==> src/rtl/mem_stage_lsu.sv <==
// Memory-stage load/store unit. Decodes the X/M instruction, drives a
// single-outstanding req/ack data bus, stalls the pipeline while the access
// is in flight, and returns the aligned, extended load data (or the ALU
// result) to the M/W latch. All state changes on the falling clock edge.
// Optional feature: define LSU_TIMEOUT_EN to abort a request after
// TIMEOUT_CYCLES unacknowledged REQ cycles and report it on o_bus_err.
module mem_stage_lsu #(
    parameter int TIMEOUT_CYCLES = 255
) (
    input  logic        clock,
    input  logic        reset,
    input  logic [31:0] i_insn,
    input  logic [31:0] i_ALU_O,
    input  logic [31:0] i_regfile_B,
    output logic        o_mem_req,
    output logic        o_mem_we,
    output logic [31:0] o_mem_addr,
    output logic [31:0] o_mem_wdata,
    output logic [3:0]  o_mem_wstrb,
    input  logic        i_mem_ack,
    input  logic [31:0] i_mem_rdata,
    output logic [31:0] o_result,
    output logic        o_stall,
`ifdef LSU_TIMEOUT_EN
    output logic        o_bus_err,
`endif
    output logic        o_misaligned
);

    localparam logic [6:0] OPC_LOAD  = 7'b0000011;
    localparam logic [6:0] OPC_STORE = 7'b0100011;

    typedef enum logic [1:0] {
        ST_IDLE,
        ST_REQ,
        ST_DONE
    } state_t;

    state_t      state_q, state_d;
    logic        req_q, req_d;
    logic        we_q, we_d;
    logic [31:0] addr_q, addr_d;
    logic [31:0] wdata_q, wdata_d;
    logic [3:0]  wstrb_q, wstrb_d;
    logic [31:0] result_q, result_d;

    logic [2:0]  funct3;
    logic        is_load, is_store, is_mem, misaligned, mem_go;
    logic [31:0] st_wdata;
    logic [3:0]  st_wstrb;

`ifdef LSU_TIMEOUT_EN
    localparam int CNT_W = $clog2(TIMEOUT_CYCLES + 1);
    logic [CNT_W-1:0] cnt_q, cnt_d;
    logic             bus_err_q, bus_err_d;
    assign o_bus_err = bus_err_q;
`endif

    // Only opcode and funct3 matter here; the rest of the word is ignored.
    logic unused_ok;
    assign unused_ok = ^{i_insn[31:15], i_insn[11:7], 32'(TIMEOUT_CYCLES)};

    assign funct3 = i_insn[14:12];

    // Pull the addressed byte/half out of the read word and extend it.
    function automatic logic [31:0] load_extract(input logic [2:0]  f3,
                                                 input logic [1:0]  lane,
                                                 input logic [31:0] word);
        logic [7:0]  b;
        logic [15:0] h;
        b = word[{lane, 3'b000} +: 8];
        h = lane[1] ? word[31:16] : word[15:0];
        case (f3)
            3'b000:  return {{24{b[7]}}, b};
            3'b001:  return {{16{h[15]}}, h};
            3'b100:  return {24'h0, b};
            3'b101:  return {16'h0, h};
            default: return word;
        endcase
    endfunction

    // Classify the instruction and check natural alignment of the access.
    always_comb begin
        // NOTE: every output of a combinational block gets a default first so no path leaves it unassigned, which would infer a latch.
        is_load    = 1'b0;
        is_store   = 1'b0;
        misaligned = 1'b0;
        if (i_insn[6:0] == OPC_LOAD)
            is_load = funct3 inside {3'b000, 3'b001, 3'b010, 3'b100, 3'b101};
        if (i_insn[6:0] == OPC_STORE)
            is_store = funct3 inside {3'b000, 3'b001, 3'b010};
        is_mem = is_load | is_store;
        if (is_mem) begin
            case (funct3[1:0])
                2'b01:   misaligned = i_ALU_O[0];
                2'b10:   misaligned = |i_ALU_O[1:0];
                default: misaligned = 1'b0;
            endcase
        end
        mem_go = is_mem & ~misaligned;
    end

    // Replicate store data across lanes and build the byte enables.
    always_comb begin
        st_wdata = i_regfile_B;
        st_wstrb = 4'b1111;
        case (funct3[1:0])
            2'b00: begin
                st_wdata = {4{i_regfile_B[7:0]}};
                st_wstrb = 4'b0001 << i_ALU_O[1:0];
            end
            2'b01: begin
                st_wdata = {2{i_regfile_B[15:0]}};
                st_wstrb = i_ALU_O[1] ? 4'b1100 : 4'b0011;
            end
            default: begin
                st_wdata = i_regfile_B;
                st_wstrb = 4'b1111;
            end
        endcase
    end

    // Next-state logic: issue in IDLE, wait for ack (or timeout) in REQ,
    // present the result for one cycle in DONE.
    always_comb begin
        state_d  = state_q;
        req_d    = req_q;
        we_d     = we_q;
        addr_d   = addr_q;
        wdata_d  = wdata_q;
        wstrb_d  = wstrb_q;
        result_d = result_q;
`ifdef LSU_TIMEOUT_EN
        cnt_d     = cnt_q;
        bus_err_d = 1'b0;
`endif
        case (state_q)
            ST_IDLE: begin
                if (mem_go) begin
                    state_d = ST_REQ;
                    req_d   = 1'b1;
                    we_d    = is_store;
                    addr_d  = {i_ALU_O[31:2], 2'b00};
                    wdata_d = is_store ? st_wdata : 32'h0;
                    wstrb_d = is_store ? st_wstrb : 4'b0000;
`ifdef LSU_TIMEOUT_EN
                    cnt_d   = '0;
`endif
                end
            end
            ST_REQ: begin
                if (i_mem_ack) begin
                    state_d  = ST_DONE;
                    req_d    = 1'b0;
                    result_d = is_store ? i_ALU_O
                                        : load_extract(funct3, i_ALU_O[1:0], i_mem_rdata);
                end
`ifdef LSU_TIMEOUT_EN
                else begin
                    cnt_d = cnt_q + CNT_W'(1);
                    if (cnt_d == CNT_W'(TIMEOUT_CYCLES)) begin
                        state_d   = ST_DONE;
                        req_d     = 1'b0;
                        result_d  = 32'h0;
                        bus_err_d = 1'b1;
                    end
                end
`endif
            end
            ST_DONE: begin
                state_d = ST_IDLE;
            end
            default: begin
                state_d = ST_IDLE;
            end
        endcase
    end

    // State and bus registers, updated with the pipeline latches.
    always_ff @(negedge clock or posedge reset) begin
        if (reset) begin
            state_q  <= ST_IDLE;
            req_q    <= 1'b0;
            we_q     <= 1'b0;
            addr_q   <= 32'h0;
            wdata_q  <= 32'h0;
            wstrb_q  <= 4'b0000;
            result_q <= 32'h0;
`ifdef LSU_TIMEOUT_EN
            cnt_q     <= '0;
            bus_err_q <= 1'b0;
`endif
        end else begin
            // NOTE: sequential state uses non-blocking assignment so every register samples pre-edge values.
            state_q  <= state_d;
            req_q    <= req_d;
            we_q     <= we_d;
            addr_q   <= addr_d;
            wdata_q  <= wdata_d;
            wstrb_q  <= wstrb_d;
            result_q <= result_d;
`ifdef LSU_TIMEOUT_EN
            cnt_q     <= cnt_d;
            bus_err_q <= bus_err_d;
`endif
        end
    end

    assign o_mem_req    = req_q;
    assign o_mem_we     = we_q;
    assign o_mem_addr   = addr_q;
    assign o_mem_wdata  = wdata_q;
    assign o_mem_wstrb  = wstrb_q;
    assign o_misaligned = misaligned;
    assign o_stall      = mem_go && (state_q != ST_DONE);

    // Result mux: misaligned forces zero, memory ops use the captured value.
    always_comb begin
        if (misaligned)  o_result = 32'h0;
        else if (mem_go) o_result = result_q;
        else             o_result = i_ALU_O;
    end

endmodule

==> config.mk <==
export PLATFORM = ihp-sg13g2
export DESIGN_NAME = mem_stage_lsu
export DESIGN_NICKNAME = d
export VERILOG_FILES = /design/src/rtl/mem_stage_lsu.sv
export SDC_FILE = /design/constraint.sdc
export NUM_CORES = 1
export LEC_CHECK = 0
export ABC_AREA = 0
export BUFFER_PORTS_ARGS = -buffer_cell sg13g2_buf_2
export CAP_MARGIN = 20
export CELL_PAD_IN_SITES_DETAIL_PLACEMENT = 0
export CELL_PAD_IN_SITES_GLOBAL_PLACEMENT = 1
export CORE_UTILIZATION = 39
export DETAILED_ROUTE_END_ITERATION = 16
export GPL_TIMING_DRIVEN = 0
export HOLD_SLACK_MARGIN = 0.15
export PLACE_DENSITY = 0.81
export SLEW_MARGIN = 10
export SYNTH_ARGS = -nofsm -noshare
export SYNTH_HDL_FRONTEND = slang
export SYNTH_SLANG_ARGS = --single-unit
==> constraint.sdc <==
create_clock -name clock -period 3 [get_ports clock]
set_input_delay 0.6 -clock clock [delete_from_list [all_inputs] [get_ports clock]]
set_output_delay 0.6 -clock clock [all_outputs]
set_load 0.01 [all_outputs]
==> impl_metrics.json, run 1 <==
{
  "synth_compound_area_share_pct": 16.5,
  "grt_antenna_before_repair": 0,
  "timing.max_slew.rel_slack_pct": 86.8,
  "final.fill_count": 1503,
  "boundaryPins": 235,
  "synth.top_cells.by_area": "sg13g2_dfrbpq_1 (48%), sg13g2_nand2_1 (10%), sg13g2_o21ai_1 (9.4%)",
  "timing.hold.worst.class": "reg2reg",
  "finalPower_mw": 4.06,
  "via_count_of_the_first_global_routing_pass": 6499,
  "seq_power_share_pct": 51.6,
  "area_growth_pct": 46.6,
  "htree_num_levels": 4,
  "die-width_um": 199,
  "path_class": "in2reg",
  "violations": "fanout limit, setup timing",
  "clock_latency_on_the_worst_skew_pair_ns": 0.32,
  "cts_made_buffers": 17,
  "clk_pin_slew_worst_paths_ns": 0.03,
  "grt.overflow.total": 0,
  "timing.critical_path.slowest_cell_delay_ns": 0.14,
  "clock_skew_ns": 0.0172,
  "p_leak_nw": 811,
  "post-route-drc-count": 0,
  "timing.final.setup_violations": 6,
  "post-synth-top-area-cell": "sg13g2_dfrbpq_1",
  "yosysTopAreaCellShare_pct": 47.5,
  "nWellTaps": 0,
  "fin_tns_setup_ns": -0.0526,
  "cts_sinks": 102,
  "floorplan.die_area_mm2": 0.0397,
  "multi_input_area_mm2": 0.00490,
  "muxShareOfSynthArea_pct": 8.29,
  "synth_area_per_cell_um2": 15.7,
  "std_cell_rows": 43,
  "synthXorXnorAreaFrac_pct": 0,
  "grtUsageTotal_pct": 11.2,
  "hold_buffers": 0,
  "post_synth_most_frequent_cells": "sg13g2_nand2_1 (147), sg13g2_o21ai_1 (109), sg13g2_dfrbpq_1 (102)",
  "dpl.hpwl_um": 26400,
  "logic_pwr_share_pct": 10.6,
  "worstPathCellList": "buf_8, buf_2, buf_2, o21ai_1, nand4_1, buf_4, buf_4, buf_4, nor3_1, a21o_1",
  "wl_per_cell_um": 31.1,
  "dominantRegCellSynth": "sg13g2_dfrbpq_1",
  "worst_ir_drop_vdd_mv": 3.10,
  "drt-initial-drc-count": 403,
  "netlist-cell-type-count": 27,
  "fin_nets": 1218,
  "worstMarginPinSlew_ns": 0.331,
  "finalWorstSetupSlack_ns": -0.0317,
  "cp_max_fanout": 8,
  "power_switching_mw": 0.887,
  "synth.yosys.seq_area_share_pct": 47.5,
  "final-hold-violation-count": 0,
  "fanout_violations": 1,
  "synth_simple_gate_area_share_pct": 21.0,
  "die-height_um": 199,
  "finalWeightedCongestion": 0.591,
  "main_combinational_cell_family_by_area_after_synthesis": "simple AND/OR/NAND/NOR gates",
  "end_kind": "flip-flop",
  "via_count": 6261,
  "clockBufferDepth": 2,
  "detail_route.first_pass.iterations": 5,
  "crit_path_top_delay_cell": "sg13g2_nor3_1",
  "wl_metal2_um": 16800,
  "drt-total-wl_um": 34100,
  "fin_area_mm2": 0.0154,
  "max_cap_violations": 0,
  "coreArea_mm2": 0.0266,
  "place.port_buffers": 206,
  "clock_power_share_pct": 37.8,
  "cell_chosen_for_the_clock_root": "sg13g2_buf_8",
  "fraction_of_power_spent_switching_nets_pct": 21.9,
  "metal4_wirelength_um": 1150,
  "worst-endpoint-arrival_ns": 1.73,
  "diodes": 0,
  "synthCells": 668,
  "path_delay_family": "buffers and inverters",
  "setup.reg_to_reg.worst_slack_ns": 1.69,
  "crit_path_start_kind": "input port",
  "synth_area_mm2": 0.0105,
  "wire_length_of_the_first_global_routing_pass_um": 48600,
  "initial_core_utilization_pct": 39.5,
  "ant_nets": 0,
  "synth.most_common_cell": "sg13g2_nand2_1",
  "critPathMostFrequentCell": "sg13g2_buf_4",
  "p_int_mw": 3.17,
  "grt_setup_unrepaired": "true",
  "grt_start_max_net_pins": 17,
  "final_max_slew_viol_count": 0,
  "status": "complete, but fails checks",
  "power_density_over_the_cells_mw_per_mm2": 263,
  "critical_path_buf_inv_count": 6,
  "layout-drive-gt1-share_pct": 29.5,
  "flop_and_latch_count_out_of_synthesis": 102,
  "worst_ep_required_time_ns": 1.69,
  "ff_latch_area_mm2": 0.00500,
  "synth.yosys.warnings": 1,
  "dr_wl_metal3_um": 16100,
  "clock_tree_from_tritoncts": "done",
  "dpl_cell_area_mm2": 0.0130,
  "vias_per_cell": 5.72
}
-- logic make-up (layout without fill, tap and decap cells) --
logic type | count (synthesis) | in the layout
AND/OR/NAND/NOR | 272 | 272
AO/OA/AOI/OAI | 177 | 177
flip-flops | 102 | 102
buffers and inverters | 68 | 494
multiplexers | 48 | 48
other | 1 | 2
-- final cells by class --
| type | instances | share of cell area (%) |
|---|---|---|
| Timing Repair Buffer | 306 | 21.4 |
| Buffer | 53 | 5.19 |
| Tie cell | 2 | 0.0942 |
| Multi-Input combinational cell | 497 | 31.8 |
| Clock buffer | 17 | 4.86 |
| Inverter | 6 | 0.259 |
| Clock inverter | 112 | 3.96 |
| Sequential cell | 102 | 32.4 |
-- metal layers --
layer	vias to the layer above	GRT usage, %	part of all wire (%)
Metal4	0	0.470	3.4
Metal3	175	18.8	47
Metal2	2870	26.2	49
Metal5	-	0	0
Metal1	3216	-	-
-- worst reg2reg max path, delay by kind of cell, from the launching register on --
| kind | cells | stage delay, ns |
|---|---|---|
| AO/OA/AOI/OAI | 1 | 0.14 |
| flip-flops | 1 | 0.19 |
| buffers and inverters | 4 | 0.60 |
| AND/OR/NAND/NOR | 2 | 0.24 |
-- stage by stage --
stage | setup WS [ns] | util [%] | instances | hold slack [ns]
floorplan | -0.0771 | - | 669 | 0.253
global placement | -0.437 | 47.0 | 875 | 0.271
detailed placement | -0.958 | 48.9 | 945 | 0.276
CTS | -0.0614 | 57.5 | 1093 | 0.282
global route | -0.0797 | 57.9 | 1095 | 0.294
finish | -0.0317 | 57.9 | 1095 | 0.280
-- worst paths after layout --
path,start,end,depth (start not counted)
min,o_mem_wdata[12],o_mem_wdata[12],2
min in group asynchronous,reset,result_q[31],3
max,i_insn[13],o_mem_wdata[25],10
max reg2reg,state_q[1],result_q[4],7
max in group asynchronous,reset,result_q[25],6
min reg2reg,o_mem_wdata[12],o_mem_wdata[12],2
-- power groups by stage --
stage | Clock [mW] | Combinational, mW | Sequential (mW)
after floorplan | 0.146 | 0.212 | 2.10
after CTS | 1.53 | 0.421 | 2.09
after detailed placement | 0.146 | 0.404 | 2.11
final | 1.53 | 0.432 | 2.09
after global placement | 0.146 | 0.384 | 2.10
after global routing | 1.66 | 0.471 | 2.10
-- sequential cells by signal (all words and copies together), names as in the netlist --
register     cells
o_mem_addr      30
o_mem_req        1
o_mem_wdata     32
o_mem_we         1
o_mem_wstrb      4
result_q        32
state_q          2
-- cell usage in the layout, fill, tap and decap left out, drive strengths merged --
cell type,count
nand2,147
nor2b,24
o21ai,109
nor4,4
and2,10
a21oi,22
mux2,48
nor3,34
inv,118
nand4,1
and4,1
or2,3
dfrbpq,102
and3,2
a21o,21
nor2,23
tielo,2
a22oi,25
nand2b,11
nand3b,2
buf,376
nand3,10
-- repair_timing --
item / CTS / global route
pin swaps: 26 / 20
gates resized for setup: 95 / 37
setup buffers: 22 / 10
endpoints found under the setup margin: 99 / 102
hold endpoints to repair: 0 / 0
Note: power is estimated with default switching activity, not from simulation.
==> inputs of run 2 (changes only) <==
--- a/config.mk
+++ b/config.mk
@@ -11,6 +11,7 @@
 export CELL_PAD_IN_SITES_DETAIL_PLACEMENT = 0
 export CELL_PAD_IN_SITES_GLOBAL_PLACEMENT = 1
 export CORE_UTILIZATION = 39
+export CTS_BUF_LIST = sg13g2_buf_16
 export DETAILED_ROUTE_END_ITERATION = 16
 export GPL_TIMING_DRIVEN = 0
 export HOLD_SLACK_MARGIN = 0.15
==> impl_metrics.json, run 2 (synthesis gave the netlist of run 1 again) <==
{
  "worst_ir_drop_vdd_mv": 11.8,
  "finalCoreUtilization_pct": 61.1,
  "worstMarginPinSlew_ns": 0.274,
  "multi_input_area_mm2": 0.00500,
  "nWellTaps": 0,
  "die-width_um": 199,
  "final.fill_count": 1420,
  "wire_length_of_the_first_global_routing_pass_um": 49200,
  "final_max_slew_viol_count": 0,
  "post-route-drc-count": 0,
  "path_class": "in2reg",
  "place.port_buffers": 206,
  "clock_skew_ns": 0.0195,
  "crit_path_start_kind": "input port",
  "clockBufferDepth": 2,
  "grt.overflow.total": 0,
  "startpoint_of_the_worst_hold_path": "o_mem_wdata[12]",
  "clock_tree_from_tritoncts": "done",
  "violations": "fanout limit, setup timing",
  "dpl.hpwl_um": 26400,
  "rr_startpoint": "state_q[1]",
  "final_cell_count_no_fill": 1108,
  "final_common_cell": "sg13g2_buf_2",
  "status": "complete, but fails checks",
  "clock_latency_on_the_worst_skew_pair_ns": 0.25,
  "layout-drive-gt1-share_pct": 31.6,
  "cp_max_fanout": 8,
  "die-height_um": 199,
  "worst_ep_required_time_ns": 1.64,
  "grt_start_max_net_pins": 17,
  "area_growth_pct": 54.6,
  "finalPower_mw": 4.09,
  "timing.hold.worst.class": "reg2reg",
  "cts_sinks": 102,
  "wl_per_cell_um": 31.1,
  "most-common-layout-cells": "sg13g2_buf_2 (230), sg13g2_nand2_1 (140), sg13g2_inv_1 (115)",
  "ff_latch_area_mm2": 0.00500,
  "htree_num_levels": 4,
  "grt_setup_unrepaired": "true",
  "cts_made_buffers": 17,
  "worst_setup_path_startpoint": "i_insn[12]",
  "worst-endpoint-arrival_ns": 1.75,
  "cell_chosen_for_the_clock_root": "sg13g2_buf_16",
  "std_cell_rows": 43,
  "via_count": 6301,
  "coreArea_mm2": 0.0266,
  "diodes": 0,
  "power_density_over_the_cells_mw_per_mm2": 252,
  "fin_nets": 1231,
  "detailedPlace.worstSlack_ns": -0.958,
  "timing.max_slew.rel_slack_pct": 89.1,
  "boundaryPins": 235,
  "final-hold-violation-count": 0,
  "hold_buffers": 0,
  "floorplan.die_area_mm2": 0.0397,
  "p_leak_nw": 783,
  "placed_cell_count": 945,
  "ant_nets": 0,
  "fanout_violations": 1,
  "drt-initial-drc-count": 380,
  "max_cap_violations": 0,
  "grtUsageTotal_pct": 11.3,
  "clk_pin_slew_worst_paths_ns": 0.02,
  "grt_antenna_before_repair": 0,
  "end_kind": "flip-flop",
  "timing.final.setup_violations": 92,
  "finalWeightedCongestion": 0.591,
  "initial_core_utilization_pct": 39.5,
  "vias_per_cell": 5.69,
  "detail_route.first_pass.iterations": 5,
  "via_count_of_the_first_global_routing_pass": 6565,
  "drt-total-wl_um": 34500,
  "finalWorstSetupSlack_ns": -0.116
}
[run 2: cell types whose count changed in the layout (fill, tap and decap cells not counted), moves of 2 or more]
cell,previous run,this run
sg13g2_nand2_2,5,7
sg13g2_buf_16,35,51
sg13g2_buf_2,234,230
sg13g2_nand2_1,142,140
sg13g2_buf_4,15,11
sg13g2_nor3_2,8,19
sg13g2_nor3_1,26,15
sg13g2_buf_8,15,20
[run 2: repair_timing]
| action | in CTS | in global routing |
|---|---|---|
| cloned | 0 | 0 |
| pin swaps | 27 | 24 |
| setup buffers | 27 | 18 |
| setup endpoints to repair | 108 | 106 |
| gates resized for setup | 133 | 64 |
[run 2: per-layer routing]
layer	track usage (%)	vias up	wire, µm
Metal5	0	-	5
Metal4	0.414	2	1210
Metal2	26.6	2883	17100
Metal3	19.0	179	16200
Metal1	-	3237	-
[run 2: final timing paths]
path | end | slack, ns | depth (start not counted)
hold reg to reg | o_mem_wdata[12] | 0.28 | 2
hold / removal | o_mem_wdata[12] | 0.28 | 2
min in group asynchronous | result_q[31] | 2.29 | 3
setup reg to reg | result_q[4] | 1.73 | 7
max in group asynchronous | o_mem_addr[17] | 0.05 | 6
setup / recovery | o_mem_we | -0.12 | 14
[run 2: final cells by class]
type | instances | area share (%)
Sequential cell | 102 | 30.7
Multi-Input combinational cell | 497 | 30.8
Clock inverter | 112 | 3.75
Inverter | 6 | 0.257
Timing Repair Buffer | 318 | 24.0
Buffer | 54 | 5.69
Clock buffer | 17 | 4.74
Tie cell | 2 | 0.0893
[run 2: stage by stage]
| stage | TNS [ns] | cell area (µm²) | hold slack, ns |
|---|---|---|---|
| 2_1_floorplan | -3.90 | 10600 | 0.253 |
| 6_report | -6.47 | 16300 | 0.282 |
| 5_1_grt | -10.91 | 16300 | 0.289 |
| 3_5_place_dp | -79.25 | 13000 | 0.276 |
| 3_3_place_gp | -34.99 | 12500 | 0.271 |
| 4_1_cts | -7.33 | 15800 | 0.282 |
[run 2: where the power goes]
part / internal, mW / switching, mW / total (mW)
registers: 2.05 / 0.0471 / 2.09
clock network: 0.935 / 0.621 / 1.56
logic: 0.213 / 0.225 / 0.439
[run 2: worst max-delay path, stage by stage]
cell            delay [ns]
sg13g2_buf_16         0.06
sg13g2_buf_16         0.07
sg13g2_and2_2         0.08
sg13g2_nor4_2         0.08
sg13g2_buf_2          0.12
sg13g2_nand4_1        0.13
sg13g2_buf_4          0.14
sg13g2_buf_8          0.09
sg13g2_buf_16         0.08
sg13g2_buf_16         0.08
sg13g2_buf_16         0.07
sg13g2_buf_8          0.07
sg13g2_nand2_2        0.03
sg13g2_o21ai_1        0.04
==> inputs of run 3 (changes only) <==
--- a/config.mk
+++ b/config.mk
@@ -13,7 +13,6 @@
 export CORE_UTILIZATION = 39
 export CTS_BUF_LIST = sg13g2_buf_16
 export DETAILED_ROUTE_END_ITERATION = 16
-export GPL_TIMING_DRIVEN = 0
 export HOLD_SLACK_MARGIN = 0.15
 export PLACE_DENSITY = 0.81
 export SLEW_MARGIN = 10
==> impl_metrics.json, run 3 (synthesis gave the netlist of run 1 again) <==
{
  "clk_pin_slew_worst_paths_ns": 0.03,
  "final_max_slew_viol_count": 0,
  "power_density_over_the_cells_mw_per_mm2": 268,
  "final_cell_count_no_fill": 1101,
  "dpl_cell_area_mm2": 0.0132,
  "min_delay_path_depth": 1,
  "std_cell_rows": 43,
  "cts_sinks": 102,
  "logic_pwr_share_pct": 10.2,
  "most-common-layout-cells": "sg13g2_buf_2 (243), sg13g2_nand2_1 (147), sg13g2_inv_1 (117)",
  "worstMarginPinSlew_ns": 0.267,
  "path_class": "in2reg",
  "worst_ep_required_time_ns": 1.62,
  "vias_per_cell": 5.36,
  "max_cap_violations": 0,
  "status": "complete, but fails checks",
  "timing.final.setup_violations": 9,
  "finalWorstSetupSlack_ns": -0.0164,
  "clock_skew_ns": 0.00923,
  "clock_tree_from_tritoncts": "done",
  "p_leak_nw": 823,
  "die-width_um": 199,
  "power_switching_mw": 0.866,
  "final.hold.worst_slack_ns": 0.279,
  "nWellTaps": 0,
  "fanout_violations": 1,
  "via_count_of_the_first_global_routing_pass": 6177,
  "crit_path_start_kind": "input port",
  "htree_num_levels": 4,
  "clock_power_share_pct": 38.1,
  "floorplan.die_area_mm2": 0.0397,
  "rr_worst_depth": 6,
  "wl_per_cell_um": 26.5,
  "timing.hold.worst.class": "reg2reg",
  "grt_start_max_net_pins": 17,
  "grt_setup_unrepaired": "true",
  "worst-endpoint-arrival_ns": 1.64,
  "p_int_mw": 3.18,
  "detail_route.first_pass.iterations": 5,
  "final_common_cell": "sg13g2_buf_2",
  "end_kind": "flip-flop",
  "final-hold-violation-count": 0,
  "finalPower_mw": 4.05,
  "fin_nets": 1224,
  "finalCoreUtilization_pct": 56.9,
  "clock_latency_on_the_worst_skew_pair_ns": 0.25,
  "placed_cell_count": 968,
  "initial_core_utilization_pct": 39.5,
  "seq_power_share_pct": 51.7,
  "via_count": 5901,
  "grt_antenna_before_repair": 0,
  "post-route-drc-count": 0,
  "fraction_of_power_spent_switching_nets_pct": 21.4,
  "clockBufferDepth": 2,
  "drt-total-wl_um": 29200,
  "dpl.hpwl_um": 23400,
  "fin_tns_setup_ns": -0.0778,
  "coreArea_mm2": 0.0266,
  "finalWeightedCongestion": 0.585,
  "timing.max_slew.rel_slack_pct": 89.3,
  "grt.overflow.total": 0,
  "boundaryPins": 235,
  "place.port_buffers": 210,
  "final.fill_count": 1498,
  "cts_made_buffers": 17,
  "die-height_um": 199,
  "area_growth_pct": 44.0,
  "cp_max_fanout": 8,
  "ant_nets": 0,
  "layout-drive-gt1-share_pct": 29.9,
  "cell_chosen_for_the_clock_root": "sg13g2_buf_16",
  "violations": "fanout limit, setup timing",
  "wire_length_of_the_first_global_routing_pass_um": 42500,
  "fin_area_mm2": 0.0151,
  "detailedPlace.worstSlack_ns": -0.355,
  "drt-initial-drc-count": 333,
  "worst_ir_drop_vdd_mv": 5.31,
  "diodes": 0,
  "hold_buffers": 0,
  "grtUsageTotal_pct": 9.62
}
[run 3: cell types whose count changed in the layout (fill, tap and decap cells not counted), moves of 2 or more]
cell,delta
sg13g2_buf_8,+2
sg13g2_inv_1,+2
sg13g2_buf_1,+4
sg13g2_nand2_1,+7
sg13g2_buf_4,+3
sg13g2_buf_16,-29
sg13g2_nand2_2,-7
sg13g2_inv_2,-2
sg13g2_buf_2,+13
[run 3: final timing paths]
| check | startpoint | endpoint | slack, ns |
|---|---|---|---|
| worst max-delay path | i_insn[4] | o_mem_addr[28] | -0.02 |
| worst min-delay path | state_q[1] | state_q[0] | 0.28 |
| worst max register to register | state_q[1] | result_q[23] | 1.93 |
| worst min register to register | state_q[1] | state_q[0] | 0.28 |
| max in group asynchronous | reset | o_mem_addr[24] | 0.51 |
| min in group asynchronous | reset | o_mem_wdata[15] | 2.19 |
[run 3: per-layer routing]
metal	global-route usage, %	routed length (µm)	vias to the layer above
Metal2	22.6	15100	2598
Metal3	16.2	13500	73
Metal5	0	0	-
Metal4	0.358	630	0
Metal1	-	-	3230
[run 3: worst max-delay path, cell delays in order]
cell            delay, ns
sg13g2_buf_8         0.06
sg13g2_or2_1         0.11
sg13g2_nor4_2        0.13
sg13g2_buf_2         0.12
sg13g2_nand4_1       0.11
sg13g2_buf_2         0.12
sg13g2_buf_16        0.09
sg13g2_buf_16        0.08
sg13g2_buf_16        0.08
sg13g2_mux2_1        0.13
[run 3: power groups by stage]
stage               clock (mW)  combinational [mW]  sequential [mW]
floorplan                0.146               0.212             2.10
global placement         0.146               0.396             2.10
detailed placement       0.146               0.401             2.11
CTS                       1.55               0.405             2.09
global route              1.66               0.454             2.10
finish                    1.54               0.412             2.09
[run 3: what timing repair did]
| item | in CTS | in global routing |
|---|---|---|
| pin swaps | 1 | 11 |
| setup buffers | 5 | 2 |
| endpoints found under the hold margin | 0 | 0 |
| gates resized for setup | 4 | 64 |
| endpoints found under the setup margin | 59 | 99 |
[run 3: area by class of cell]
class | count | area [µm²] | area share, %
sequential | 102 | 5000 | 33.0
multi-input combinational | 497 | 4960 | 32.8
timing repair buffer | 365 | 3740 | 24.7
clock buffer | 17 | 771 | 5.09
clock inverter | 112 | 610 | 4.03
inverter | 6 | 38.1 | 0.252
tie | 2 | 14.5 | 0.0959
